==> src/rtl/ksa8_pkg.sv <==
// ----------------------------------------------------------------------------
// ksa8_pkg
//
// Purpose:
//   Shared definitions for the KSA8 response checker and the benches that
//   drive it.
//
// Contents:
//   KSA_W        operand width of the Kogge-Stone adder (8)
//   RES_W        result width {cout,sum[7:0]} (9)
//   chk_state_t  checker control states
//   ksa_golden() reference result a + b + cin, RES_W bits wide
// ----------------------------------------------------------------------------
package ksa8_pkg;

  localparam int KSA_W = 8;
  localparam int RES_W = KSA_W + 1;

  typedef enum logic [1:0] {
    ST_IDLE  = 2'd0,
    ST_RUN   = 2'd1,
    ST_DRAIN = 2'd2,
    ST_DONE  = 2'd3
  } chk_state_t;

  // Reference sum. Both operands are zero-extended so the carry-out lands in
  // the top bit, matching the adder's {cout,sum} bit ordering.
  function automatic logic [RES_W-1:0] ksa_golden(
    input logic [KSA_W-1:0] a,
    input logic [KSA_W-1:0] b,
    input logic             cin
  );
    return {1'b0, a} + {1'b0, b} + {{KSA_W{1'b0}}, cin};
  endfunction

endpackage : ksa8_pkg

==> src/rtl/ksa8_result_checker_exp_pipe.sv <==
// ----------------------------------------------------------------------------
// exp_pipe
//
// Purpose:
//   LATENCY-deep shift register carrying a valid bit plus the 9-bit expected
//   result for each accepted operand vector. An entry pushed at edge k sits
//   in the last stage during the cycle after edge k+LATENCY-1, so it is
//   consumed at edge k+LATENCY.
//
// Ports:
//   clk         in   sole clock, rising edge
//   rst_n       in   synchronous active-low reset, clears all stages
//   flush       in   synchronous clear of every valid bit
//   push_valid  in   write an entry into stage 0 this cycle
//   push_data   in   RES_W expected result for the pushed entry
//   out_valid   out  last stage holds a valid entry
//   out_data    out  expected result held in the last stage
//   any_valid   out  at least one stage holds a valid entry
//
// Parameters:
//   LATENCY     pipe depth, 1..16
// ----------------------------------------------------------------------------
module exp_pipe
  import ksa8_pkg::*;
#(
  parameter int LATENCY = 2
) (
  input  logic             clk,
  input  logic             rst_n,
  input  logic             flush,
  input  logic             push_valid,
  input  logic [RES_W-1:0] push_data,
  output logic             out_valid,
  output logic [RES_W-1:0] out_data,
  output logic             any_valid
);

  logic [LATENCY-1:0] vld_q;
  logic [LATENCY-1:0] vld_d;
  logic [RES_W-1:0]   dat_q [LATENCY];
  logic [RES_W-1:0]   dat_d [LATENCY];

  // The pipe advances every cycle with no stall, so a bubble is simply a
  // stage whose valid bit is low. Flush only clears valids; stale data in
  // an invalid stage is never looked at.
  always_comb begin
    vld_d    = vld_q;
    dat_d    = dat_q;
    vld_d[0] = push_valid;
    dat_d[0] = push_data;
    for (int i = 1; i < LATENCY; i++) begin
      vld_d[i] = vld_q[i-1];
      dat_d[i] = dat_q[i-1];
    end
    if (flush) begin
      vld_d = '0;
    end
  end

  always_ff @(posedge clk) begin
    if (!rst_n) begin
      vld_q <= '0;
      for (int i = 0; i < LATENCY; i++) begin
        dat_q[i] <= '0;
      end
    end else begin
      vld_q <= vld_d;
      dat_q <= dat_d;
    end
  end

  assign out_valid = vld_q[LATENCY-1];
  assign out_data  = dat_q[LATENCY-1];
  assign any_valid = |vld_q;

endmodule : exp_pipe

==> config.mk <==
export PLATFORM = ihp-sg13g2
export DESIGN_NAME = exp_pipe
export DESIGN_NICKNAME = d
export VERILOG_FILES = /design/src/rtl/ksa8_pkg.sv /design/src/rtl/ksa8_result_checker_exp_pipe.sv
export SDC_FILE = /design/constraint.sdc
export NUM_CORES = 1
export LEC_CHECK = 0
export BUFFER_PORTS_ARGS = -buffer_cell sg13g2_buf_2
export CAP_MARGIN = 20
export CORE_AREA = 18 18 81 84
export DETAILED_ROUTE_END_ITERATION = 7
export DIE_AREA = 0 0 99 102
export GPL_TIMING_DRIVEN = 0
export PLACE_DENSITY = 0.58
export SYNTH_ARGS = -nofsm -noshare
export SYNTH_HDL_FRONTEND = slang
export SYNTH_SLANG_ARGS = --single-unit
export TNS_END_PERCENT = 5
==> constraint.sdc <==
create_clock -name clk -period 0.8 [get_ports clk]
set_clock_uncertainty 0.2 [all_clocks]
set_input_delay 0.04 -clock clk [delete_from_list [all_inputs] [get_ports clk]]
set_output_delay 0.04 -clock clk [all_outputs]
set_load 0.03 [all_outputs]
==> flow_summary_export.csv, run 1 <==
group,metric,value,unit
placement,post_dp_cell_area,0.001580,mm²
setup_path,start_kind,"register",
sta,tightestPinTransition,0.1406,ns
clock_tree,numCtsBuffers,5,
final_layout,final_cells,106,
power_and_ir_drop,leakage,146.5,nW
sta,maxSlewViolCount,0,
detailed_routing,routed_via_density,3.877,
setup_path,path_delay_family,"flip-flops",
placement,dpl.cell_count,88,
yosys,yosys_warnings,1,
global_route,grt_pass1_wl,2779,µm
power_and_ir_drop,pwr-share-seq,0.760,
setup_path,end_kind,"output port",
setup_path,critPathKind,"register to output port",
power_and_ir_drop,pwr-share-clk,0.166,
detailed_routing,ant_nets,0,
setup_path,crit_path_max_fanout,2,
clock_tree,root_buffer,"buf_2",
final_layout,nets,121,
sta,finalSetupTns,0,ns
power_and_ir_drop,ir_worst_vdd,2582,µV
yosys,synth_area,0.001228,mm²
sta,whs,-0.03284,ns
floorplan,taps,0,
global_route,grt_util_all_layers,0.02858,
final_layout,antenna_cells,0,
floorplan,die_area,0.01010,mm²
sta,min_period,0.7995,ns
setup_path,max_stage_delay,0.19,ns
job,max_cap_viol_count,0,
yosys,synth_top_area_share,0.7976,
power_and_ir_drop,p_sw_frac,0.1315,
detailed_routing,dr.first_iter.drc_count,7,
sta,fanout_violations,0,
yosys,synth_area_leaders,"dfrbpq_1 80%, and2_1 15%, buf_8 1.9%",
floorplan,ios,24,
power_and_ir_drop,power_density,1004,mW/mm²
power_and_ir_drop,power.share.combinational,0.074,
detailed_routing,routedWlPerCell,16.88,µm
yosys,ys_seq_elements,20,
global_route,grt_pass1_vias,428,
sta,hold_viol,6,
clock_tree,clk_latency,0.18,ns
sta,relSlewSlack,0.9439,
yosys,yosysUniqueCellTypes,7,
placement,hpwl,1358,µm
detailed_routing,vias,411,
floorplan,rows,17,
global_route,antenna_found_initial,0,
sta,finalCritPeriodShare,0.9994,
placement,gp_congestion,0.4702,
yosys,seq_area_frac_synth,0.7976,
final_layout,drive_above_1_share,0.3019,
setup_path,critPathBufInv,1,
clock_tree,numClockSinks,20,
final_layout,fillCellCount,245,
detailed_routing,first_pass_iters,2,
clock_tree,clk_pin_slew_worst_paths,0.05,ns
clock_tree,htreeDepth,2,
yosys,syn_inst,45,
status,violations,"hold timing",
status,status,"complete, but fails checks",
power_and_ir_drop,intPower,0.001594,W
sta,setup-violations-final,0,
sta,fmax,1251,MHz
sta,rsz0062_at_grt,"yes",
power_and_ir_drop,p_sw,0.0002414,W
global_route,overflow,0,
global_route,grt_max_degree,9,
setup_path,crit_required,0.56,ns
floorplan,initial_core_util,0.3063,
yosys,synth_area_leader_cell,"dfrbpq_1",
clock_tree,cts_max_path_buffers,2,
power_and_ir_drop,power.total,0.001835,W
setup_path,cp_cell_sequence,"or2_1, buf_4",
detailed_routing,drc_errors,0,
min_path,hold_path.class,"primary input to register",
setup_path,slowest_stage,"dfrbpq_2",
floorplan,core_area,0.004010,mm²
placement,io_buffer_count,22,
floorplan,dieHeight,102,µm
detailed_routing,wirelength,1789,µm
floorplan,die_w,99,µm
setup_path,crit_arrival,0.56,ns
clock_tree,holdBufCountCts,11,
final_layout,finish.instance_area,0.001829,mm²
final_layout,area_delta_synth_final,48.89,%
clock_tree,cts_tree,"done",
yosys,avgSynthCellArea,27.30,µm²
-- worst paths after layout --
path | from | endpoint | slack (ns) | depth (start not counted)
worst max register to register | vld_q[0] | vld_q[1] | 0.10 | 3
worst min register to register | dat_d[5] | out_data[5] | 0.07 | 1
worst max-delay path | vld_q[0] | any_valid | 0.0005 | 2
worst min-delay path | rst_n | out_data[8] | -0.03 | 3
-- cells in the mapped netlist (all sizes together) --
master and instances:
buf 2, tiehi 1, nor2b 1, dfrbpq 20
or2 1, and2 20
-- state kept, by name (all words and copies together), names as in the netlist --
name / flops
dat_d: 9
out_data: 9
vld_q: 2
-- power groups by stage --
stage / Sequential, W / Combinational, W / Clock [W]
after floorplan: 0.00143 / 0.0000426 / 0
after global placement: 0.00141 / 0.0000953 / 0
after detailed placement: 0.00141 / 0.000100 / 0
after CTS: 0.00139 / 0.000135 / 0.000320
after global routing: 0.00139 / 0.000148 / 0.000353
final: 0.00140 / 0.000136 / 0.000304
-- cell families after synthesis --
kind of cell / after synthesis / synth area share
simple gates: 22 / 0.1654
flops: 20 / 0.7976
other cells: 1 / 0.005908
buf+inv: 2 / 0.03102
-- stage by stage --
stage / setup WS, ns / hold slack, ns / util
3_3_place_gp: 0.1861 / -0.01076 / 0.3905
5_1_grt: -0.04957 / -0.03215 / 0.4561
4_1_cts: -0.009954 / -0.03233 / 0.4534
2_1_floorplan: 0.1387 / -0.07346 / -
3_5_place_dp: -0.1747 / -0.002990 / 0.3941
6_report: 0.0004607 / -0.03284 / 0.4561
-- worst min-delay path: cells and delay by family --
| family | cells | cell delay (ns) |
|---|---|---|
| buf+inv | 2 | 0.19 |
| simple gates | 1 | 0.09 |
-- cell usage in the layout, fill, tap and decap left out --
master / synthesis / routed
buf_1: 0 / 3
dlygate4sd3_1: 0 / 11
dfrbpq_2: 0 / 1
tiehi: 1 / 20
and2_1: 20 / 20
buf_4: 1 / 2
buf_2: 0 / 27
dfrbpq_1: 20 / 19
nor2b_2: 1 / 1
or2_1: 1 / 1
buf_8: 1 / 1
-- metal layers --
layer   GRT usage  vias up  wire length, µm
Metal1          -      255                -
Metal2    0.08416      156             1109
Metal3    0.03530        0              679
Metal4          0        0                0
Metal5          0        -                0
-- repair_timing --
action / in CTS / in global routing
setup buffers: 1 / 1
gates resized for setup: 1 / 2
endpoints found under the hold margin: 15 / 6
endpoints found under the setup margin: 1 / 9
-- cell type report --
class / instances / area (µm²) / area share
Buffer: 2 / 38.10 / 0.02083
Sequential cell: 20 / 981.6 / 0.5367
Timing Repair Buffer: 37 / 415.5 / 0.2272
Multi-Input combinational cell: 22 / 203.2 / 0.1111
Clock buffer: 5 / 45.36 / 0.02480
Tie cell: 20 / 145.2 / 0.07936
No activity file was read; power rests on OpenSTA's default activity.
==> run 2, diff against run 1 <==
--- a/config.mk
+++ b/config.mk
@@ -5,13 +5,14 @@
 export SDC_FILE = /design/constraint.sdc
 export NUM_CORES = 1
 export LEC_CHECK = 0
+export ABC_AREA = 1
 export BUFFER_PORTS_ARGS = -buffer_cell sg13g2_buf_2
 export CAP_MARGIN = 20
 export CORE_AREA = 18 18 81 84
 export DETAILED_ROUTE_END_ITERATION = 7
 export DIE_AREA = 0 0 99 102
 export GPL_TIMING_DRIVEN = 0
-export PLACE_DENSITY = 0.58
+export PLACE_DENSITY = 0.63
 export SYNTH_ARGS = -nofsm -noshare
 export SYNTH_HDL_FRONTEND = slang
 export SYNTH_SLANG_ARGS = --single-unit
==> flow_summary_export.csv, run 2 <==
group,metric,value,unit
status,status,"complete, but fails checks",
status,violations,"hold timing, setup timing",
clock_tree,clk_pin_slew_worst_paths,0.05,ns
sta,fanout_violations,0,
detailed_routing,drc_errors,0,
detailed_routing,routed_via_density,3.718,
power_and_ir_drop,p_sw,0.0002582,W
clock_tree,clk_latency,0.18,ns
yosys,ys_seq_elements,20,
detailed_routing,first_pass_iters,4,
detailed_routing,ant_nets,0,
placement,io_buffer_count,22,
final_layout,fillCellCount,241,
global_route,antenna_found_initial,0,
power_and_ir_drop,power.share.combinational,0.086,
clock_tree,cts_tree,"done",
floorplan,ios,24,
sta,whs,-0.05838,ns
yosys,synth_area,0.001404,mm²
setup_path,path_delay_family,"flip-flops",
sta,rsz0062_at_grt,"yes",
job,max_cap_viol_count,0,
sta,hold_viol,8,
yosys,yosysMostFrequentCell,"dfrbpq_1",
yosys,synth_area_leaders,"dfrbpq_1 70%, nand2_2 8.5%, buf_16 6.5%",
sta,setup_ws,-0.002734,ns
setup_path,crit_path_max_fanout,2,
yosys,avgSynthCellArea,21.94,µm²
global_route,grt_pass1_wl,3081,µm
clock_tree,numClockSinks,20,
floorplan,dieHeight,102,µm
sta,relSlewSlack,0.9527,
setup_path,critPathKind,"register to output port",
final_layout,area_delta_synth_final,42.25,%
yosys,seq_area_frac_synth,0.6977,
floorplan,rows,17,
placement,dpl.cell_count,107,
clock_tree,root_buffer,"buf_2",
detailed_routing,routedWlPerCell,15.59,µm
sta,setup-violations-final,1,
final_layout,final_cells,124,
power_and_ir_drop,power_density,932.0,mW/mm²
power_and_ir_drop,ir_worst_vdd,3038,µV
clock_tree,numCtsBuffers,5,
detailed_routing,vias,461,
final_layout,antenna_cells,0,
global_route,grt_max_degree,9,
global_route,grt_pass1_vias,499,
yosys,synth_top_area_share,0.6977,
setup_path,slowest_stage,"dfrbpq_1",
floorplan,core_area,0.004010,mm²
final_layout,final_common_cell,"buf_2",
detailed_routing,wl_metal2,1230,µm
final_layout,mostFrequentLayoutCells,"28 x buf_2, 20 x dfrbpq_1, 20 x tiehi",
clock_tree,htreeDepth,2,
power_and_ir_drop,pwr-share-seq,0.750,
detailed_routing,wirelength,1933,µm
global_route,grt_util_all_layers,0.03087,
final_layout,multiInputGateArea,205.0,µm²
setup_path,end_kind,"output port",
yosys,yosys_warnings,1,
global_route,overflow,0,
floorplan,initial_core_util,0.3502,
final_layout,nets,139,
detailed_routing,dr.first_iter.drc_count,16,
clock_tree,cts_max_path_buffers,2,
setup_path,crit_required,0.56,ns
sta,fmax,1246,MHz
yosys,synthTopCellsByCount,"20 x dfrbpq_1, 11 x nand2_2, 10 x inv_2, 9 x inv_1, 8 x nand2_1",
floorplan,die_w,99,µm
detailed_routing,wl_metal4,5,µm
setup_path,cp_cell_sequence,"or2_1, buf_4",
power_and_ir_drop,leakage,137.6,nW
sta,finalCritPeriodShare,1.003,
power_and_ir_drop,p_sw_frac,0.1387,
clock_tree,holdBufCountCts,11,
sta,min_period,0.8027,ns
setup_path,critPathBufInv,1,
yosys,synth_area_leader_cell,"dfrbpq_1",
yosys,synth_top_flop_cell,"dfrbpq_1",
sta,maxSlewViolCount,0,
setup_path,start_kind,"register",
placement,gp_congestion,0.4887,
floorplan,taps,0,
yosys,yosysUniqueCellTypes,9,
final_layout,drive_above_1_share,0.4194,
power_and_ir_drop,pwr-share-clk,0.164,
final_layout,register_area,979.8,µm²
sta,tightestPinTransition,0.1185,ns
power_and_ir_drop,intPower,0.001603,W
setup_path,max_stage_delay,0.18,ns
setup_path,crit_arrival,0.56,ns
yosys,syn_inst,64,
placement,hpwl,1428,µm
min_path,hold_path.class,"primary input to register",
floorplan,die_area,0.01010,mm²
detailed_routing,dr_wl_metal3,698,µm
==> run 2: changes by cell type after synthesis, sizes merged <==
cell	before	now
nor2b	1	2
nand2	0	19
and2	20	0
inv	0	19
==> run 2: worst paths after layout <==
kind | startpoint | end | slack, ns | cells after the start
worst max-delay path | vld_q[0] | any_valid | -0.003 | 2
worst min-delay path | rst_n | out_data[8] | -0.06 | 4
worst max register to register | vld_q[0] | vld_q[1] | 0.15 | 2
worst min register to register | dat_d[3] | out_data[3] | 0.06 | 2
==> run 2: kinds of logic after synthesis <==
kind of cell	count (synthesis)	share of synthesized area
simple gates	22	0.1460
flops	20	0.6977
other cells	1	0.005168
buf+inv	21	0.1512
==> run 2: metal layers <==
| layer | track usage | up-vias | part of all wire |
|---|---|---|---|
| Metal5 | 0 | - | 0 |
| Metal4 | 0 | 0 | 0.0026 |
| Metal3 | 0.04013 | 2 | 0.36 |
| Metal2 | 0.08839 | 169 | 0.64 |
| Metal1 | - | 290 | - |
==> run 2: through the flow <==
step | instance area (µm²) | utilization | setup TNS [ns] | worst slack, ns | power (W)
after floorplan | 1542 | - | 0 | 0.1387 | 0.001497
after global placement | 1742 | 0.4344 | 0 | 0.1876 | 0.001535
after detailed placement | 1756 | 0.4380 | -2.288 | -0.2869 | 0.001541
after CTS | 1989 | 0.4959 | -0.02204 | -0.02204 | 0.001876
after global routing | 1998 | 0.4982 | -0.06009 | -0.06009 | 0.001942
final | 1998 | 0.4982 | -0.002734 | -0.002734 | 0.001862
==> run 2: what timing repair did <==
action,in CTS,in global routing
resized for setup,2,1
setup endpoints to repair,9,9
setup buffers,0,1
hold endpoints to repair,12,8
==> run 2: layout make-up <==
| cell class | instances | share of cell area |
|---|---|---|
| Timing Repair Buffer | 36 | 0.2053 |
| Sequential cell | 20 | 0.4905 |
| Buffer | 2 | 0.04541 |
| Clock buffer | 5 | 0.02271 |
| Inverter | 19 | 0.06085 |
| Tie cell | 20 | 0.07266 |
| Multi-Input combinational cell | 22 | 0.1026 |
==> run 2: worst reg2reg max path, stage delays in order (launching register included) <==
cell and delay, ns:
dfrbpq_1 0.19, buf_1 0.07, nor2b_1 0.08
==> run 2: power groups by stage <==
stage / Clock, W / Combinational, W / Sequential [W]
after floorplan: 0 / 0.0000645 / 0.00143
after global placement: 0 / 0.000119 / 0.00142
after detailed placement: 0 / 0.000125 / 0.00142
after CTS: 0.000320 / 0.000159 / 0.00140
after global routing: 0.000372 / 0.000175 / 0.00140
final: 0.000305 / 0.000160 / 0.00140
==> run 3, diff against run 2 <==
==> constraint.sdc (replaced) <==
create_clock -name clk -period 0.8 [get_ports clk]
set_clock_uncertainty 0.2 [all_clocks]
set_input_delay 0.04 -clock clk [delete_from_list [all_inputs] [get_ports clk]]
set_output_delay 0.04 -clock clk [all_outputs]
set_load 0.005 [all_outputs]
==> flow_summary_export.csv, run 3 (synthesized netlist as in run 2, its figures left out) <==
group,metric,value,unit
status,status,"complete, but fails checks",
status,violations,"hold timing",
sta,relSlewSlack,0.9527,
final_layout,area_delta_synth_final,41.86,%
sta,finalSetupTns,0,ns
detailed_routing,routed_via_density,3.742,
placement,gp_congestion,0.4887,
sta,hold_viol,8,
sta,maxSlewViolCount,0,
global_route,antenna_found_initial,0,
global_route,grt_util_all_layers,0.03087,
placement,pre_cts_ws,-0.2869,ns
setup_path,start_kind,"register",
floorplan,ios,24,
sta,setup_ws,0.01220,ns
detailed_routing,vias,464,
global_route,grt_max_degree,9,
sta,rsz0062_at_grt,"yes",
clock_tree,cts_max_path_buffers,2,
final_layout,nets,139,
setup_path,crit_path_max_fanout,2,
detailed_routing,ant_nets,0,
detailed_routing,drc_errors,0,
detailed_routing,routedWlPerCell,15.61,µm
setup_path,critPathKind,"register to output port",
clock_tree,cts_tree,"done",
global_route,grt_pass1_wl,3081,µm
power_and_ir_drop,ir_worst_vdd,3036,µV
floorplan,die_area,0.01010,mm²
power_and_ir_drop,power_density,924.5,mW/mm²
min_path,worstHoldStart,"rst_n",
clock_tree,htreeDepth,2,
power_and_ir_drop,leakage,137.8,nW
clock_tree,holdBufCountCts,11,
detailed_routing,first_pass_iters,4,
floorplan,initial_core_util,0.3502,
setup_path,crit_required,0.56,ns
detailed_routing,wl_metal2,1229,µm
min_path,hold_path.class,"primary input to register",
detailed_routing,wirelength,1936,µm
clock_tree,root_buffer,"buf_2",
floorplan,die_w,99,µm
placement,io_buffer_count,22,
sta,finalCritPeriodShare,0.9848,
final_layout,antenna_cells,0,
clock_tree,numCtsBuffers,5,
sta,tightestPinTransition,0.1185,ns
sta,setup-violations-final,0,
detailed_routing,dr.first_iter.drc_count,16,
clock_tree,clk_pin_slew_worst_paths,0.05,ns
detailed_routing,wl_metal4,5,µm
setup_path,end_kind,"output port",
final_layout,mostFrequentLayoutCells,"29 x buf_2, 20 x dfrbpq_1, 20 x tiehi",
sta,fanout_violations,0,
job,max_cap_viol_count,0,
final_layout,drive_above_1_share,0.4194,
global_route,grt_pass1_vias,499,
sta,fmax,1269,MHz
setup_path,crit_arrival,0.55,ns
floorplan,taps,0,
detailed_routing,dr_wl_metal3,701,µm
clock_tree,numClockSinks,20,
power_and_ir_drop,power.total,0.001842,W
setup_path,r2r-start,"vld_q[0]",
final_layout,final_common_cell,"buf_2",
setup_path,startpoint,"vld_q[1]",
floorplan,rows,17,
sta,whs,-0.05838,ns
floorplan,core_area,0.004010,mm²
placement,hpwl,1428,µm
floorplan,dieHeight,102,µm
clock_tree,clk_latency,0.18,ns
global_route,overflow,0,
sta,min_period,0.7878,ns
==> run 3: report_power, final <==
group,internal [W],switching (W),total [W]
registers,0.00139,0.00000697,0.00140
logic,0.0000881,0.0000522,0.000140
clock network,0.000124,0.000181,0.000305
total,0.00160,0.000240,0.00184
==> run 3: layout make-up <==
cell class / count / area (µm²)
Timing Repair Buffer: 36 / 404.6
Sequential cell: 20 / 979.8
Buffer: 2 / 90.72
Inverter: 19 / 121.6
Multi-Input combinational cell: 22 / 205.0
Clock buffer: 5 / 45.36
Tie cell: 20 / 145.2
Fill cell: 241 / 2018
==> run 3: worst paths after layout <==
check / to / slack [ns] / cells after the start
hold reg to reg: out_data[3] / 0.06 / 2
setup reg to reg: vld_q[1] / 0.15 / 2
hold / removal: out_data[8] / -0.06 / 4
setup / recovery: any_valid / 0.01 / 2
==> run 3: timing repair <==
item | CTS | global route
pin swaps | 1 | 0
gates resized for setup | 1 | 1
hold endpoints to repair | 12 | 8
setup endpoints to repair | 9 | 9
setup buffers | 0 | 1
==> run 3: metal layers <==
layer	track usage	vias to the layer above	share of wire
Metal1	-	290	-
Metal2	0.08839	172	0.63
Metal3	0.04013	2	0.36
Metal4	0	0	0.0026
Metal5	0	-	0
==> run 3: stage by stage <==
step                      instances  cell area [µm²]    util
after floorplan                  83             1542       -
after detailed placement        107             1756  0.4380
after CTS                       123             1983  0.4946
after global routing            124             1992  0.4968
final                           124             1992  0.4968
after global placement          105             1742  0.4344
==> run 3: worst max-delay path, cell delays in order (launching register included) <==
cell,delay [ns]
dfrbpq_1,0.18
or2_1,0.11
buf_2,0.08
